--- src/rtl/serial_tx_if.sv ---
// Parallel-load / serial-out bus for serial_tx.
// The master drives load/data and receives the serial line and status flags.
interface serial_tx_if #(
    parameter int unsigned WIDTH = 8
);
    logic             load;
    logic [WIDTH-1:0] data;
    logic             s;
    logic             busy;
    logic             done;

    modport master (
        output load,
        output data,
        input  s,
        input  busy,
        input  done
    );

    modport slave (
        input  load,
        input  data,
        output s,
        output busy,
        output done
    );
endinterface

--- src/rtl/serial_tx.sv ---
// Start/data(LSB first)/stop serial transmitter with DIV clocks per bit.
// Define SERIAL_TX_PARITY_EN to insert an even-parity bit between DATA and STOP.
module serial_tx #(
    parameter int unsigned WIDTH = 8,
    parameter int unsigned DIV   = 4
) (
    input logic         clk,
    input logic         clear,
    serial_tx_if.slave  bus
);

    localparam int unsigned CntW = (DIV > 1) ? $clog2(DIV) : 1;
    localparam int unsigned BitW = (WIDTH > 1) ? $clog2(WIDTH) : 1;
    localparam logic [CntW-1:0] DivLast = CntW'(DIV - 1);
    localparam logic [BitW-1:0] BitLast = BitW'(WIDTH - 1);

`ifdef SERIAL_TX_PARITY_EN
    typedef enum logic [2:0] {
        StIdle,
        StStart,
        StData,
        StParity,
        StStop
    } state_e;
`else
    typedef enum logic [2:0] {
        StIdle,
        StStart,
        StData,
        StStop
    } state_e;
`endif

    state_e           r_state, w_state_d;
    logic [WIDTH-1:0] r_shift, w_shift_d;
    logic [BitW-1:0]  r_bit_cnt, w_bit_cnt_d;
    logic [CntW-1:0]  r_div_cnt, w_div_cnt_d;
    logic             r_s, w_s_d;
    logic             r_busy, w_busy_d;
    logic             r_done, w_done_d;
    logic             w_tick;
`ifdef SERIAL_TX_PARITY_EN
    logic             r_par, w_par_d;
`endif

    // Bit boundary: the period counter reloads instead of wrapping, so DIV=1 is safe.
    assign w_tick = (r_div_cnt == '0);

    always_comb begin
        w_state_d   = r_state;
        w_shift_d   = r_shift;
        w_bit_cnt_d = r_bit_cnt;
        w_div_cnt_d = r_div_cnt;
        w_s_d       = r_s;
        w_done_d    = 1'b0;
`ifdef SERIAL_TX_PARITY_EN
        w_par_d     = r_par;
`endif

        unique case (r_state)
            StIdle: begin
                if (bus.load) begin
                    w_state_d   = StStart;
                    w_shift_d   = bus.data;
                    w_bit_cnt_d = '0;
                    w_div_cnt_d = DivLast;
                    w_s_d       = 1'b0;
`ifdef SERIAL_TX_PARITY_EN
                    w_par_d     = ^bus.data;
`endif
                end
            end
            StStart: begin
                if (w_tick) begin
                    w_state_d   = StData;
                    w_div_cnt_d = DivLast;
                    w_s_d       = r_shift[0];
                end else begin
                    w_div_cnt_d = r_div_cnt - 1'b1;
                end
            end
            StData: begin
                if (w_tick) begin
                    w_div_cnt_d = DivLast;
                    if (r_bit_cnt == BitLast) begin
`ifdef SERIAL_TX_PARITY_EN
                        w_state_d = StParity;
                        w_s_d     = r_par;
`else
                        w_state_d = StStop;
                        w_s_d     = 1'b1;
`endif
                    end else begin
                        w_shift_d   = r_shift >> 1;
                        w_bit_cnt_d = r_bit_cnt + 1'b1;
                        w_s_d       = w_shift_d[0];
                    end
                end else begin
                    w_div_cnt_d = r_div_cnt - 1'b1;
                end
            end
`ifdef SERIAL_TX_PARITY_EN
            StParity: begin
                if (w_tick) begin
                    w_state_d   = StStop;
                    w_div_cnt_d = DivLast;
                    w_s_d       = 1'b1;
                end else begin
                    w_div_cnt_d = r_div_cnt - 1'b1;
                end
            end
`endif
            StStop: begin
                if (w_tick) begin
                    w_state_d   = StIdle;
                    w_div_cnt_d = '0;
                    w_s_d       = 1'b1;
                    w_done_d    = 1'b1;
                end else begin
                    w_div_cnt_d = r_div_cnt - 1'b1;
                end
            end
            default: begin
                w_state_d = StIdle;
                w_s_d     = 1'b1;
            end
        endcase

        w_busy_d = (w_state_d != StIdle);
    end

    always_ff @(posedge clk or posedge clear) begin
        if (clear) begin
            r_state   <= StIdle;
            r_shift   <= '0;
            r_bit_cnt <= '0;
            r_div_cnt <= '0;
            r_s       <= 1'b1;
            r_busy    <= 1'b0;
            r_done    <= 1'b0;
`ifdef SERIAL_TX_PARITY_EN
            r_par     <= 1'b0;
`endif
        end else begin
            r_state   <= w_state_d;
            r_shift   <= w_shift_d;
            r_bit_cnt <= w_bit_cnt_d;
            r_div_cnt <= w_div_cnt_d;
            r_s       <= w_s_d;
            r_busy    <= w_busy_d;
            r_done    <= w_done_d;
`ifdef SERIAL_TX_PARITY_EN
            r_par     <= w_par_d;
`endif
        end
    end

    assign bus.s    = r_s;
    assign bus.busy = r_busy;
    assign bus.done = r_done;

endmodule

--- src/flat_wrapper.sv ---
// flat-port wrapper written by rule: the top's interface ports become plain ports
module serial_tx_flat 
#(
    parameter int unsigned WIDTH = 8,
    parameter int unsigned DIV   = 4
)
  (clk, clear, bus_load, bus_data, bus_s, bus_busy, bus_done);
  serial_tx_if #(.WIDTH(WIDTH)) bus_i ();
  input logic clk;
  input logic clear;
  input wire logic [$bits(bus_i.load)-1:0] bus_load;
  input wire logic [$bits(bus_i.data)-1:0] bus_data;
  output wire logic [$bits(bus_i.s)-1:0] bus_s;
  output wire logic [$bits(bus_i.busy)-1:0] bus_busy;
  output wire logic [$bits(bus_i.done)-1:0] bus_done;
  assign bus_i.load = bus_load;
  assign bus_i.data = bus_data;
  assign bus_s = bus_i.s;
  assign bus_busy = bus_i.busy;
  assign bus_done = bus_i.done;
  serial_tx #(.WIDTH(WIDTH), .DIV(DIV)) u_core (.clk(clk), .clear(clear), .bus(bus_i));
endmodule
--- config.mk ---
export PLATFORM = ihp-sg13g2
export DESIGN_NAME = serial_tx_flat
export DESIGN_NICKNAME = d
export VERILOG_FILES = /design/src/rtl/serial_tx_if.sv /design/src/rtl/serial_tx.sv /design/src/flat_wrapper.sv
export SDC_FILE = /design/constraint.sdc
export NUM_CORES = 1
export LEC_CHECK = 0
export BUFFER_PORTS_ARGS = -buffer_cell sg13g2_buf_2
export CORE_MARGIN = 20
export CORE_UTILIZATION = 30
export DETAILED_ROUTE_END_ITERATION = 6
export GPL_TIMING_DRIVEN = 0
export PLACE_DENSITY_LB_ADDON = 0.25
export RECOVER_POWER = 50
export SYNTH_ARGS = -nofsm -noshare
export SYNTH_HDL_FRONTEND = slang
export SYNTH_SLANG_ARGS = --single-unit
--- constraint.sdc ---
create_clock -name clk -period 0.8 [get_ports clk]
set_input_delay 0.12 -clock clk [delete_from_list [all_inputs] [get_ports clk]]
set_output_delay 0.12 -clock clk [all_outputs]
set_load 0.05 [all_outputs]
* Yosys cells after proc, flatten, opt, wreduce, memory -nomap -nowiden
Cells that the tools add are included.
** Storage, ports and cells
- Input bits :: 11
- Output and inout port bits :: 3
- Memories :: 0
- Bits in latches :: 0
- Memory bits (writable) :: 0
- Bits in registers :: 19
- Memory bits (read-only) :: 0
- Logic and storage cells :: 53
** Cells by class
- Bitwise operators :: 0
- Equality and inequality tests :: 9
- $mul :: 0
- Magnitude comparators :: 0
- Div/mod/pow operators :: 0
- Multiplexer cells :: 26
- Shifts and indexed selects :: 0
- Add/sub/neg operators :: 2
- Reductions and logical operators :: 9
** Operators with widths (number)
- $mux 3 :: 8
- $mux 8 :: 3
- $pmux 8 s2 :: 1
- $pmux 3 s4 :: 1
- $reduce_and 4->1 :: 2
- $mux 1 :: 7
- $eq 3x2->1 const B :: 2
- $mux 2 :: 3
- $ne 2x1->1 const B :: 3
- $pmux 2 s3 :: 1
- $pmux 3 s2 :: 1
- $reduce_bool 3->1 :: 2
- $ne 2x2->1 const B :: 2
- $pmux 1 s4 :: 1
- $add 3x1->3 const B :: 1
- $eq 3x1->1 const B :: 1
- $eq 3x3->1 const B :: 1
- $logic_not 3->1 :: 1
- $logic_not 2->1 :: 1
- $reduce_and 2->1 :: 1
- $reduce_bool 2->1 :: 1
- $reduce_or 2->1 :: 1
- $sub 2x1->2 const B :: 1

* Logic depth before layout (Yosys ltp)
Gate-level depths: netlist of the first run.
- Word-level depth :: 5
- Depth in mapped cells :: 6
- Gate-level depth less buffers :: 4

* Worst setup path before layout of the first run
No wires, ideal clock.
- Path kind :: reg2reg
- Start :: register u_core.r_state[0]
- End :: register u_core.r_shift[7]
- Data arrival time :: 0.795 ns
- Data required time :: 0.678 ns
- Buffers on the path :: 2
- Library setup time :: 0.122 ns
- Cell stages (with the launch flop) :: 7
- Slack :: -0.117 ns
- Period minus slack after synthesis :: 0.917 ns
- Cells stage by stage :: dfrbpq_1 -> buf_16 -> nor2_2 -> a22oi_1 -> nor2b_2 -> buf_8 -> mux2_1
** On the way
- Cells in the longest elaborated chain, start to end :: 3
- Elaborated cells between the ends (all ways) :: 8
- Classes of those cells :: eq/ne (4); mux (1); reduce/logical (3)
** RTL lines
- from (decl) :: line serial_tx.sv:34 : state_e r_state, w_state_d;
- from (signal assigned) :: line serial_tx.sv:134 : r_state <= StIdle;
- from (signal assigned) :: line serial_tx.sv:145 : r_state <= w_state_d;
- $eq 3x2->1 or $logic_not 3->1 (tied branches) :: line serial_tx.sv:60 : unique case (r_state)
- $ne 2x2->1 (no line) (tied with other cells)
- $reduce_and 4->1 (no line)
- to (signal assigned) :: line serial_tx.sv:146 : r_shift <= w_shift_d;
- to (decl) :: line serial_tx.sv:35 : logic [WIDTH-1:0] r_shift, w_shift_d;
Parallel ways exist; a longest one is shown, timed or not.
A chain may end at the register's enable or synchronous reset.

* Final worst setup path of the first run
- Start :: register u_core.r_state[1]
- End :: register u_core.r_shift[6]
The elaborated chain is that of the path after synthesis.

==> results of run 1 <==
-- kinds of logic (layout without fill, tap and decap cells) --
logic type      count (synthesis)  in the layout  share of synthesized area, %
mux                            16             16                          16.9
flops                          18             18                          51.5
simple gates                   31             31                          16.5
xor+xnor                        1              1                         0.847
buf+inv                        10             39                          7.20
compound gates                 12             12                          6.99
-- metal layers --
metal	track usage, %	vias up	wire (um)
Metal5	0	-	0
Metal4	0.106	0	45
Metal3	4.91	12	1180
Metal2	7.85	321	1520
Metal1	-	376	-
-- flip-flops by register name (all words and copies together) (netlist names) --
| name | cells |
|---|---|
| u_core.r_bit_cnt | 3 |
| u_core.r_div_cnt | 2 |
| u_core.bus.s | 1 |
| u_core.r_shift | 8 |
| u_core.r_state | 2 |
| u_core.bus.done | 1 |
| u_core.bus.busy | 1 |
-- final cells by class --
class,instances,area [sq um],area share (%)
plain buffers,3,54.4,2.71
clock buffers,5,72.6,3.61
clock inverters,2,10.9,0.542
inverters,6,32.7,1.62
multi-input cells,60,719,35.7
flip-flops and latches,18,887,44.1
repair buffers,23,234,11.6
-- cell usage in the layout, fill, tap and decap left out, types with 2 or more instances in the layout --
master,Yosys,final
nand2b_1,2,2
o21ai_1,6,6
mux2_1,16,16
buf_2,0,15
inv_1,6,8
buf_4,1,6
nor2_2,2,2
buf_8,1,4
buf_1,1,6
dfrbpq_2,0,3
dfrbpq_1,18,15
nor2b_1,3,2
nand2_1,6,6
nor3_1,4,3
nor3_2,1,2
nor2b_2,1,2
and2_1,2,2
nor2_1,5,5
a21oi_1,3,3
-- path summary, 6_finish.rpt --
kind	to	slack, ps	depth (start not counted)
max in group asynchronous	u_core.bus.s$_DFFE_PP1P_	100	4
min in group asynchronous	u_core.r_shift[3]$_DFFE_PP0P_	210	2
min	u_core.r_shift[7]$_DFFE_PP0P_	190	3
max reg2reg	u_core.r_shift[6]$_DFFE_PP0P_	-90	5
min reg2reg	u_core.r_shift[0]$_DFFE_PP0P_	320	1
max	u_core.r_shift[6]$_DFFE_PP0P_	-90	5
-- stage by stage --
stage	worst slack [ps]	TNS (ps)	power (W)	hold slack (ps)	utilization, %
3_5_place_dp	-326	-5520	0.00347	311	34.4
6_report	-92.9	-851	0.00404	194	37.1
2_1_floorplan	-92.3	-766	0.00318	247	-
3_3_place_gp	-173	-2150	0.00342	308	33.9
4_1_cts	-130	-1370	0.00409	168	37.4
5_1_grt	-149	-1880	0.00429	189	37.1
-- power breakdown --
part | internal, W | switching, W
logic | 0.000890 | 0.000667
registers | 0.00183 | 0.000206
clock network | 0.000237 | 0.000211
total | 0.00296 | 0.00108
-- critical path: cells and delay by family (launching register included) --
kind / cells / cell delay [ps]
simple gates: 2 / 210
buf+inv: 1 / 100
flops: 1 / 210
mux: 1 / 160
compound gates: 1 / 90
-- timing repair --
| action | CTS | global route |
|---|---|---|
| hold buffers | 0 | 0 |
| pin swaps | 5 | 2 |
| setup buffers | 7 | 0 |
| setup endpoints to repair | 25 | 18 |
| resized for setup | 8 | 4 |
==> metrics, run 1 <==
Synth top area share=51.5%; crit path capture type=flip-flop; die height=116 um; area delta synth->final=17.4%; top cells by area, synth=dfrbpq_1 51%, mux2_1 17%, o21ai_1 3.2%; Worst-Margin Slew=238 ps; Starting Density=31.6%; WL final=2.75 mm; endpoints failing hold=0; ANT cells=0; worst reg2reg startpoint=u_core.r_state[1]$_DFF_PP0_; # placed instances=105; WS Path Type=reg2reg; remaining antenna violation count after routing=0; Final Max Slew Viols=0; non-filler cells, final=117; Final nets=128; tap cells=0; syn avg cell area=19.5 sq um; gp weighted congestion=0.477; P per Cell Area=2010 nW/um^2; final setup margin=-92.9 ps; Post-synth top cells=18 x dfrbpq_1, 16 x mux2_1, 6 x inv_1, 6 x nand2_1, 6 x o21ai_1; clock insertion delay at the later pin of the skew report=190 ps; Worst Path Arrival=960 ps; crit path max fanout=8; Worst path most repeated cell=nor2b_2; required time worst endpoint=870 ps; clk root buf=buf_4; dpl hpwl=2.01 mm; Crit-path slowest cell=dfrbpq_2; Tmin final=893 ps; Worst Hold Class=in2reg; Final Skew=7.76 ps; # DRC=0; fraction of layout cells with a size suffix above 1=29.1%; initial antenna violation count=0; Top FF cell, synth=dfrbpq_1; Critical Path Start Type=flip-flop; CP Launch Point=u_core.r_state[1]$_DFF_PP0_; post-route cell area=2010 sq um; global-route wire length before repair=4.56 mm; vias in the first global route=794; setup violators final=15; top-count cell post-synth=dfrbpq_1; Min-Delay Startpoint=bus_data[7]; clock sink total=18; failing checks=negative setup slack; vias per cell=6.06; Longest Clk Path Bufs=2; Synth Instances=88; Detailed Routing Iterations Pass 1=4; Synth cell types=27; Relative slew margins=90.5%; RSZ-0062 raised after global routing=yes; biggest area consumer among synthesized cells=dfrbpq_1; Clk pin slew, worst setup/hold paths=40 ps; core footprint=5410 sq um; total gr overflow=0; port bufs=13; Fill cells=354; Num CTS Buffers=5; max-fanout violation count=0; achievable frequency=1.12 GHz; LEAKAGE=222 nW; GRT Overall Usage=3.12%; Max H-tree Level=2; Synth Cell Area=1710 sq um; status=finished, violations left; Rows=19; die area=13400 sq um; CTS tree=done; # Max-Cap Violations=0; post-synthesis sequential area ratio=51.5%; largest net degree at the start of global routing=9; Cell Chain, Critical Path=nor2b_2 -> a22oi_1 -> nor2b_2 -> buf_8 -> mux2_1; flops & latches, synth=18; vias=709; period utilisation layout=112%; Die Wd=116 um; Worst IR Drop VDD=16.2 mV; Syn Nets=99; Synth warnings=1; Worst path max stage delay=210 ps; First DRT Iteration DRCs=54; placed instance area=1860 sq um; I/O Pins=14; drt wl/cell=23.5 um
Power figures use the tool's default switching activity.
==> run 2: changes to the inputs <==
--- a/config.mk
+++ b/config.mk
@@ -10,8 +10,8 @@
 export CORE_UTILIZATION = 30
 export DETAILED_ROUTE_END_ITERATION = 6
 export GPL_TIMING_DRIVEN = 0
+export HOLD_SLACK_MARGIN = 0.15
 export PLACE_DENSITY_LB_ADDON = 0.25
-export RECOVER_POWER = 50
 export SYNTH_ARGS = -nofsm -noshare
 export SYNTH_HDL_FRONTEND = slang
 export SYNTH_SLANG_ARGS = --single-unit
==> run 2 against run 1 <==
Effect of this change:
- highest routed layer unchanged
- clock-buffer cell count unchanged
- the flow still finishes with violations (negative setup slack)
- via count down 0.56%
- largest cell class unchanged
- combinational power about the same
==> metrics, run 2 (same netlist as run 1, synthesis figures left out) <==
Detailed Routing Iterations Pass 1=4 (unchanged); I/O Pins=14 (unchanged); fraction of layout cells with a size suffix above 1=29.9% (+0.85 points); WL final=2.75 mm (+0.22%); Worst Hold End=u_core.r_shift[7]$_DFFE_PP0P_; core footprint=5410 sq um (unchanged); Worst Path Arrival=960 ps (about the same); First DRT Iteration DRCs=54 (unchanged); hold path cells=3 (unchanged); crit path max fanout=8 (unchanged); max FFs per register=8 (unchanged); Critical Path Start Type=flip-flop; die area=13400 sq um (unchanged); Tot Pwr=0.00405 W (+0.10%); # DRC=0 (unchanged); GRT Overall Usage=3.12% (unchanged); worst reg2reg startpoint=u_core.r_state[1]$_DFF_PP0_; vias=705 (-0.56%); remaining antenna violation count after routing=0 (unchanged); drt wl/cell=23.5 um (+0.22%); r2r setup slk=-90 ps (about the same); LEAKAGE=222 nW (about the same); total gr overflow=0 (unchanged); Cell Chain, Critical Path=nor2b_2 -> a22oi_1 -> nor2b_2 -> buf_8 -> mux2_1; Biggest register=u_core.r_shift; Final nets=128 (unchanged); reg-to-reg critical path endpoint=u_core.r_shift[6]$_DFFE_PP0P_; gp weighted congestion=0.477 (unchanged); P per Cell Area=2010 nW/um^2 (about the same); vias per cell=6.03 (-0.56%); status=finished, violations left; Max H-tree Level=2 (unchanged); endpoints failing hold=0 (unchanged); Relative slew margins=90.5% (about the same); Worst Hold Class=in2reg; Worst IR Drop VDD=16.2 mV (about the same); Final Max Slew Viols=0 (unchanged); initial antenna violation count=0 (unchanged); setup tns final=-848 ps (+2.64 ps); Final Util=37.2% (about the same); Starting Density=31.6% (unchanged); port bufs=13 (unchanged); ANT cells=0 (unchanged); clk root buf=buf_4; Longest Clk Path Bufs=2 (unchanged); vias in the first global route=794 (unchanged); Worst path max stage delay=220 ps (about the same); clock insertion delay at the later pin of the skew report=190 ps (about the same); cell family with most CP delay=flip-flops; area delta synth->final=17.5% (about the same); Clk pin slew, worst setup/hold paths=40 ps (about the same); Largest regs=u_core.r_shift (8), u_core.r_bit_cnt (3); # Max-Cap Violations=0 (unchanged); Die Wd=116 um (unchanged); Tmin final=892 ps (-1.12 ps); global-route wire length before repair=4.56 mm (unchanged); final setup margin=-91.8 ps (+1.12 ps); most frequent cells in the layout=16 x mux2_1, 16 x buf_2, 15 x dfrbpq_1; WP buf/inv=1 (unchanged); Min-Delay Startpoint=bus_data[7]; Fill cells=353 (-0.28%); Worst-Margin Slew=239 ps (+1.27 ps); period utilisation layout=111% (-0.14 points); required time worst endpoint=870 ps (about the same); failing checks=negative setup slack; WS Path Type=reg2reg; setup violators final=15 (unchanged); Post-CTS Hold Buffers=0 (unchanged); R2R cell count=5 (unchanged); Crit-path slowest cell=dfrbpq_2; clock sink total=18 (unchanged); CTS tree=done; Worst path most repeated cell=nor2b_2; achievable frequency=1.12 GHz (+0.13%); max-fanout violation count=0 (unchanged); Final Skew=7.77 ps (+0.000400 ps); die height=116 um (unchanged); Rows=19 (unchanged); Num CTS Buffers=5 (unchanged); largest net degree at the start of global routing=9 (unchanged); RSZ-0062 raised after global routing=yes; CP Launch Point=u_core.r_state[1]$_DFF_PP0_; crit path capture type=flip-flop; dpl hpwl=2.01 mm (unchanged); tap cells=0 (unchanged)
-- run 2: cell count changes in the layout (fill, tap and decap cells not counted) --
cell and change:
buf_1 -1, buf_2 +1
-- run 2: tightest hold or removal path, cell delays in order --
cell and delay [ps]:
buf_2 60, nor2b_1 60, mux2_1 100
-- run 2: what timing repair did --
action | CTS | global route
endpoints found under the hold margin | 0 | 0
setup endpoints to repair | 25 | 18
pin swaps | 5 | 2
resized for setup | 8 | 4
setup buffers | 7 | 0
-- run 2: power breakdown --
group	total, W	internal (W)	switching, W
logic	0.00156	0.000892	0.000667
registers	0.00204	0.00183	0.000207
clock network	0.000448	0.000237	0.000210
-- run 2: routing by layer --
metal | up-vias | global-route usage (%) | routed length [um]
Metal1 | 375 | - | -
Metal2 | 320 | 7.85 | 1530
Metal5 | - | 0 | 0
Metal4 | 0 | 0.106 | 41
Metal3 | 10 | 4.91 | 1180
-- run 2: how the worst max path moves through the flow --
stage	cells after the start	slack (ps)	end
after floorplan	6	-90	u_core.r_shift[7]$_DFFE_PP0P_
final	5	-90	u_core.r_shift[6]$_DFFE_PP0P_
after global placement	6	-170	u_core.r_shift[6]$_DFFE_PP0P_
after CTS	6	-130	u_core.bus.s$_DFFE_PP1P_
after detailed placement	7	-330	u_core.r_shift[5]$_DFFE_PP0P_
after global routing	5	-150	u_core.r_shift[6]$_DFFE_PP0P_
-- run 2: final cells by class --
| class | count | area, sq um | share of cell area, % |
|---|---|---|---|
| buffer | 3 | 54.4 | 2.71 |
| clock buffer | 5 | 72.6 | 3.61 |
| clock inverter | 2 | 10.9 | 0.541 |
| inverter | 6 | 32.7 | 1.62 |
| multi-input combinational | 60 | 719 | 35.7 |
| sequential | 18 | 887 | 44.1 |
| timing repair buffer | 23 | 236 | 11.7 |
-- run 2: metrics by stage --
step	hold WS [ps]	cells	setup WS (ps)	instance area [sq um]
2_1_floorplan	247	88	-92.3	1710
3_3_place_gp	308	101	-173	1830
3_5_place_dp	311	105	-326	1860
4_1_cts	168	118	-130	2020
5_1_grt	189	117	-149	2010
6_report	194	117	-91.8	2010
==> run 3: changes to the inputs <==
--- a/config.mk
+++ b/config.mk
@@ -5,10 +5,11 @@
 export SDC_FILE = /design/constraint.sdc
 export NUM_CORES = 1
 export LEC_CHECK = 0
-export BUFFER_PORTS_ARGS = -buffer_cell sg13g2_buf_2
 export CORE_MARGIN = 20
-export CORE_UTILIZATION = 30
+export CORE_UTILIZATION = 31
+export CTS_CLUSTER_SIZE = 8
 export DETAILED_ROUTE_END_ITERATION = 6
+export DONT_BUFFER_PORTS = 1
 export GPL_TIMING_DRIVEN = 0
 export HOLD_SLACK_MARGIN = 0.15
 export PLACE_DENSITY_LB_ADDON = 0.25
==> run 3 against run 2 <==
Effect of this change:
- sequential power up 2%
- clock skew about the same
- the flow still finishes with violations (negative setup slack)
- cell count fell by 2.6%
- critical endpoint is now u_core.bus.s$_DFFE_PP1P_
- largest power group unchanged
- die area decreased by 2.1%
- critical path depth increased by 1
- routed wire length down 1.3%
- power shrank 1.8%
- fmax down 3.2%
- sequential share of layout area shrank 0.21 points
- flip-flop and latch count is the same
==> metrics, run 3 (same netlist as run 1, synthesis figures left out) <==
Clk pin slew, worst setup/hold paths=40 ps (about the same); gp weighted congestion=0.472 (-1.0%); Worst-Margin Slew=220 ps (-18.7 ps); max FFs per register=8 (unchanged); placed instance area=1740 sq um (-6.3%); multi-input logic area=719 sq um (unchanged); WP buf/inv=2 (+1); endpoints failing hold=0 (unchanged); Largest regs=u_core.r_shift (8), u_core.r_bit_cnt (3); status=finished, violations left; register area=885 sq um (-0.20%); vias=660 (-6.4%); worst reg2reg startpoint=u_core.r_state[0]$_DFF_PP0_; clk root buf=buf_4; R2R cell count=6 (+1); total gr overflow=0 (unchanged); Min Hold Slack=140 ps (-54.1 ps); sequential share of power=52.5% (+2.1 points); vias per cell=5.79 (-3.9%); I/O Pins=14 (unchanged); fraction of layout cells with a size suffix above 1=15.8% (-14 points); P per Cell Area=1970 nW/um^2 (-2.1%); Final Skew=8.00 ps (+0.232 ps); Final nets=125 (-2.3%); tap cells=0 (unchanged); die height=114 um (-1.1%); internal power=0.00290 W (-2.1%); WL final=2.72 mm (-1.3%); # placed instances=92 (-12%); cell family with most CP delay=simple AND/OR/NAND/NOR gates; r2r setup slk=-120 ps (-30 ps); LEAKAGE=202 nW (-9.1%); Metal4 usage=0% (-0.11 points); clock sink total=18 (unchanged); dpl hpwl=1.93 mm (-3.8%); sw power=0.00107 W (-1.2%); GRT Overall Usage=3.20% (+0.078 points); # DRC=0 (unchanged); vias in the first global route=730 (-8.1%); crit path max fanout=8 (unchanged); Worst Hold Class=in2async; Switching Fraction=27.0% (+0.18 points); Detailed Routing Iterations Pass 1=3 (-1); Critical Path Start Type=flip-flop; ANT cells=0 (unchanged); core footprint=5030 sq um (-7.1%); die area=13100 sq um (-2.1%); clock insertion delay at the later pin of the skew report=190 ps (about the same); initial antenna violation count=0 (unchanged); Global Route Metal2 Usage=7.81% (-0.041 points); max-fanout violation count=0 (unchanged); required time worst endpoint=870 ps (about the same); busiest metal layer after global routing=Metal2; Worst Path Arrival=990 ps (+30 ps); setup tns final=-1180 ps (-329 ps); period utilisation layout=115% (+3.7 points); setup violators final=13 (-2); remaining antenna violation count after routing=0 (unchanged); Crit-path slowest cell=dfrbpq_2; RSZ-0062 raised after global routing=yes; post-route cell area=2020 sq um (+0.27%); # Max-Cap Violations=0 (unchanged); Cell Chain, Critical Path=buf_1 -> nand2b_1 -> buf_4 -> nor3_2 -> a221oi_1 -> mux2_1; Longest Clk Path Bufs=2 (unchanged); largest net degree at the start of global routing=9 (unchanged); most frequent cells in the layout=16 x mux2_1, 16 x dfrbpq_1, 10 x buf_1; achievable frequency=1.09 GHz (-3.2%); non-filler cells, final=114 (-2.6%); crit path capture type=flip-flop; drt wl/cell=23.8 um (+1.3%); Max H-tree Level=2 (unchanged); port bufs=0 (-13); Relative slew margins=91.2% (+0.75 points); failing checks=negative setup slack; reg-to-reg critical path endpoint=u_core.bus.s$_DFFE_PP1P_; Worst IR Drop VDD=7.79 mV (-52%); CTS tree=done; final setup margin=-121 ps (-29.4 ps); Tmin final=921 ps (+29.4 ps); combinational power share=36.1% (-2.4 points); Metal3 Use GR=5.28% (+0.37 points); Rows=18 (-1); Fill cells=305 (-14%); Die Wd=114 um (-1.1%); Worst path max stage delay=200 ps (-20 ps); WS Path Type=reg2reg; area delta synth->final=17.8%; global-route wire length before repair=4.34 mm (-4.7%); Num CTS Buffers=5 (unchanged); Final Max Slew Viols=0 (unchanged); Starting Density=34.1% (+2.4 points); Clock Power Share=11.4% (+0.3 points); Biggest register=u_core.r_shift; First DRT Iteration DRCs=27 (-50%)
[run 3: worst max path at each step]
stage | start | endpoint | slack [ps] | depth (start not counted)
detailed placement | u_core.r_state[0]$_DFF_PP0_ | u_core.r_shift[7]$_DFFE_PP0P_ | -350 | 7
global route | u_core.r_state[0]$_DFF_PP0_ | u_core.r_shift[3]$_DFFE_PP0P_ | -160 | 6
finish | u_core.r_state[0]$_DFF_PP0_ | u_core.bus.s$_DFFE_PP1P_ | -120 | 6
CTS | u_core.r_state[0]$_DFF_PP0_ | u_core.r_shift[3]$_DFFE_PP0P_ | -110 | 6
global placement | u_core.r_state[0]$_DFF_PP0_ | u_core.r_shift[5]$_DFFE_PP0P_ | -180 | 6
floorplan | u_core.r_state[0]$_DFF_PP0_ | u_core.r_shift[7]$_DFFE_PP0P_ | -90 | 6
[run 3: power groups by stage]
stage,clock (W),combinational (W),sequential (W)
after global routing,0.000504,0.00155,0.00212
after CTS,0.000466,0.00142,0.00209
after floorplan,0,0.00114,0.00204
final,0.000452,0.00144,0.00209
after global placement,0,0.00128,0.00209
after detailed placement,0,0.00132,0.00209
[run 3: repair_timing]
action | 4_1_cts | 5_1_grt
pin swaps | 5 | 2
resized for setup | 9 | 1
setup buffers | 8 | 0
endpoints found under the setup margin | 17 | 17
hold buffers | 7 | 1
endpoints found under the hold margin | 11 | 2
[run 3: stage by stage]
step | total power, W | setup slack, ps | util (%)
final | 0.00397 | -121 | 40.1
after global routing | 0.00418 | -162 | 40.1
after CTS | 0.00398 | -105 | 39.8
after detailed placement | 0.00341 | -348 | 34.7
after global placement | 0.00337 | -179 | 34.1
after floorplan | 0.00318 | -92.3 | -
[run 3: layout make-up]
class                      instances  share of cell area (%)
sequential                        18                    43.9
multi-input combinational         60                    35.6
timing repair buffer              20                    12.5
clock buffer                       5                    3.60
buffer                             3                    2.25
inverter                           6                    1.62
clock inverter                     2                   0.540
[run 3: routing by layer]
metal	up-vias	part of all wire (%)	routed length [um]
Metal1	370	-	-
Metal2	288	55	1480
Metal3	2	45	1220
Metal4	0	0.63	17
Metal5	-	0	0
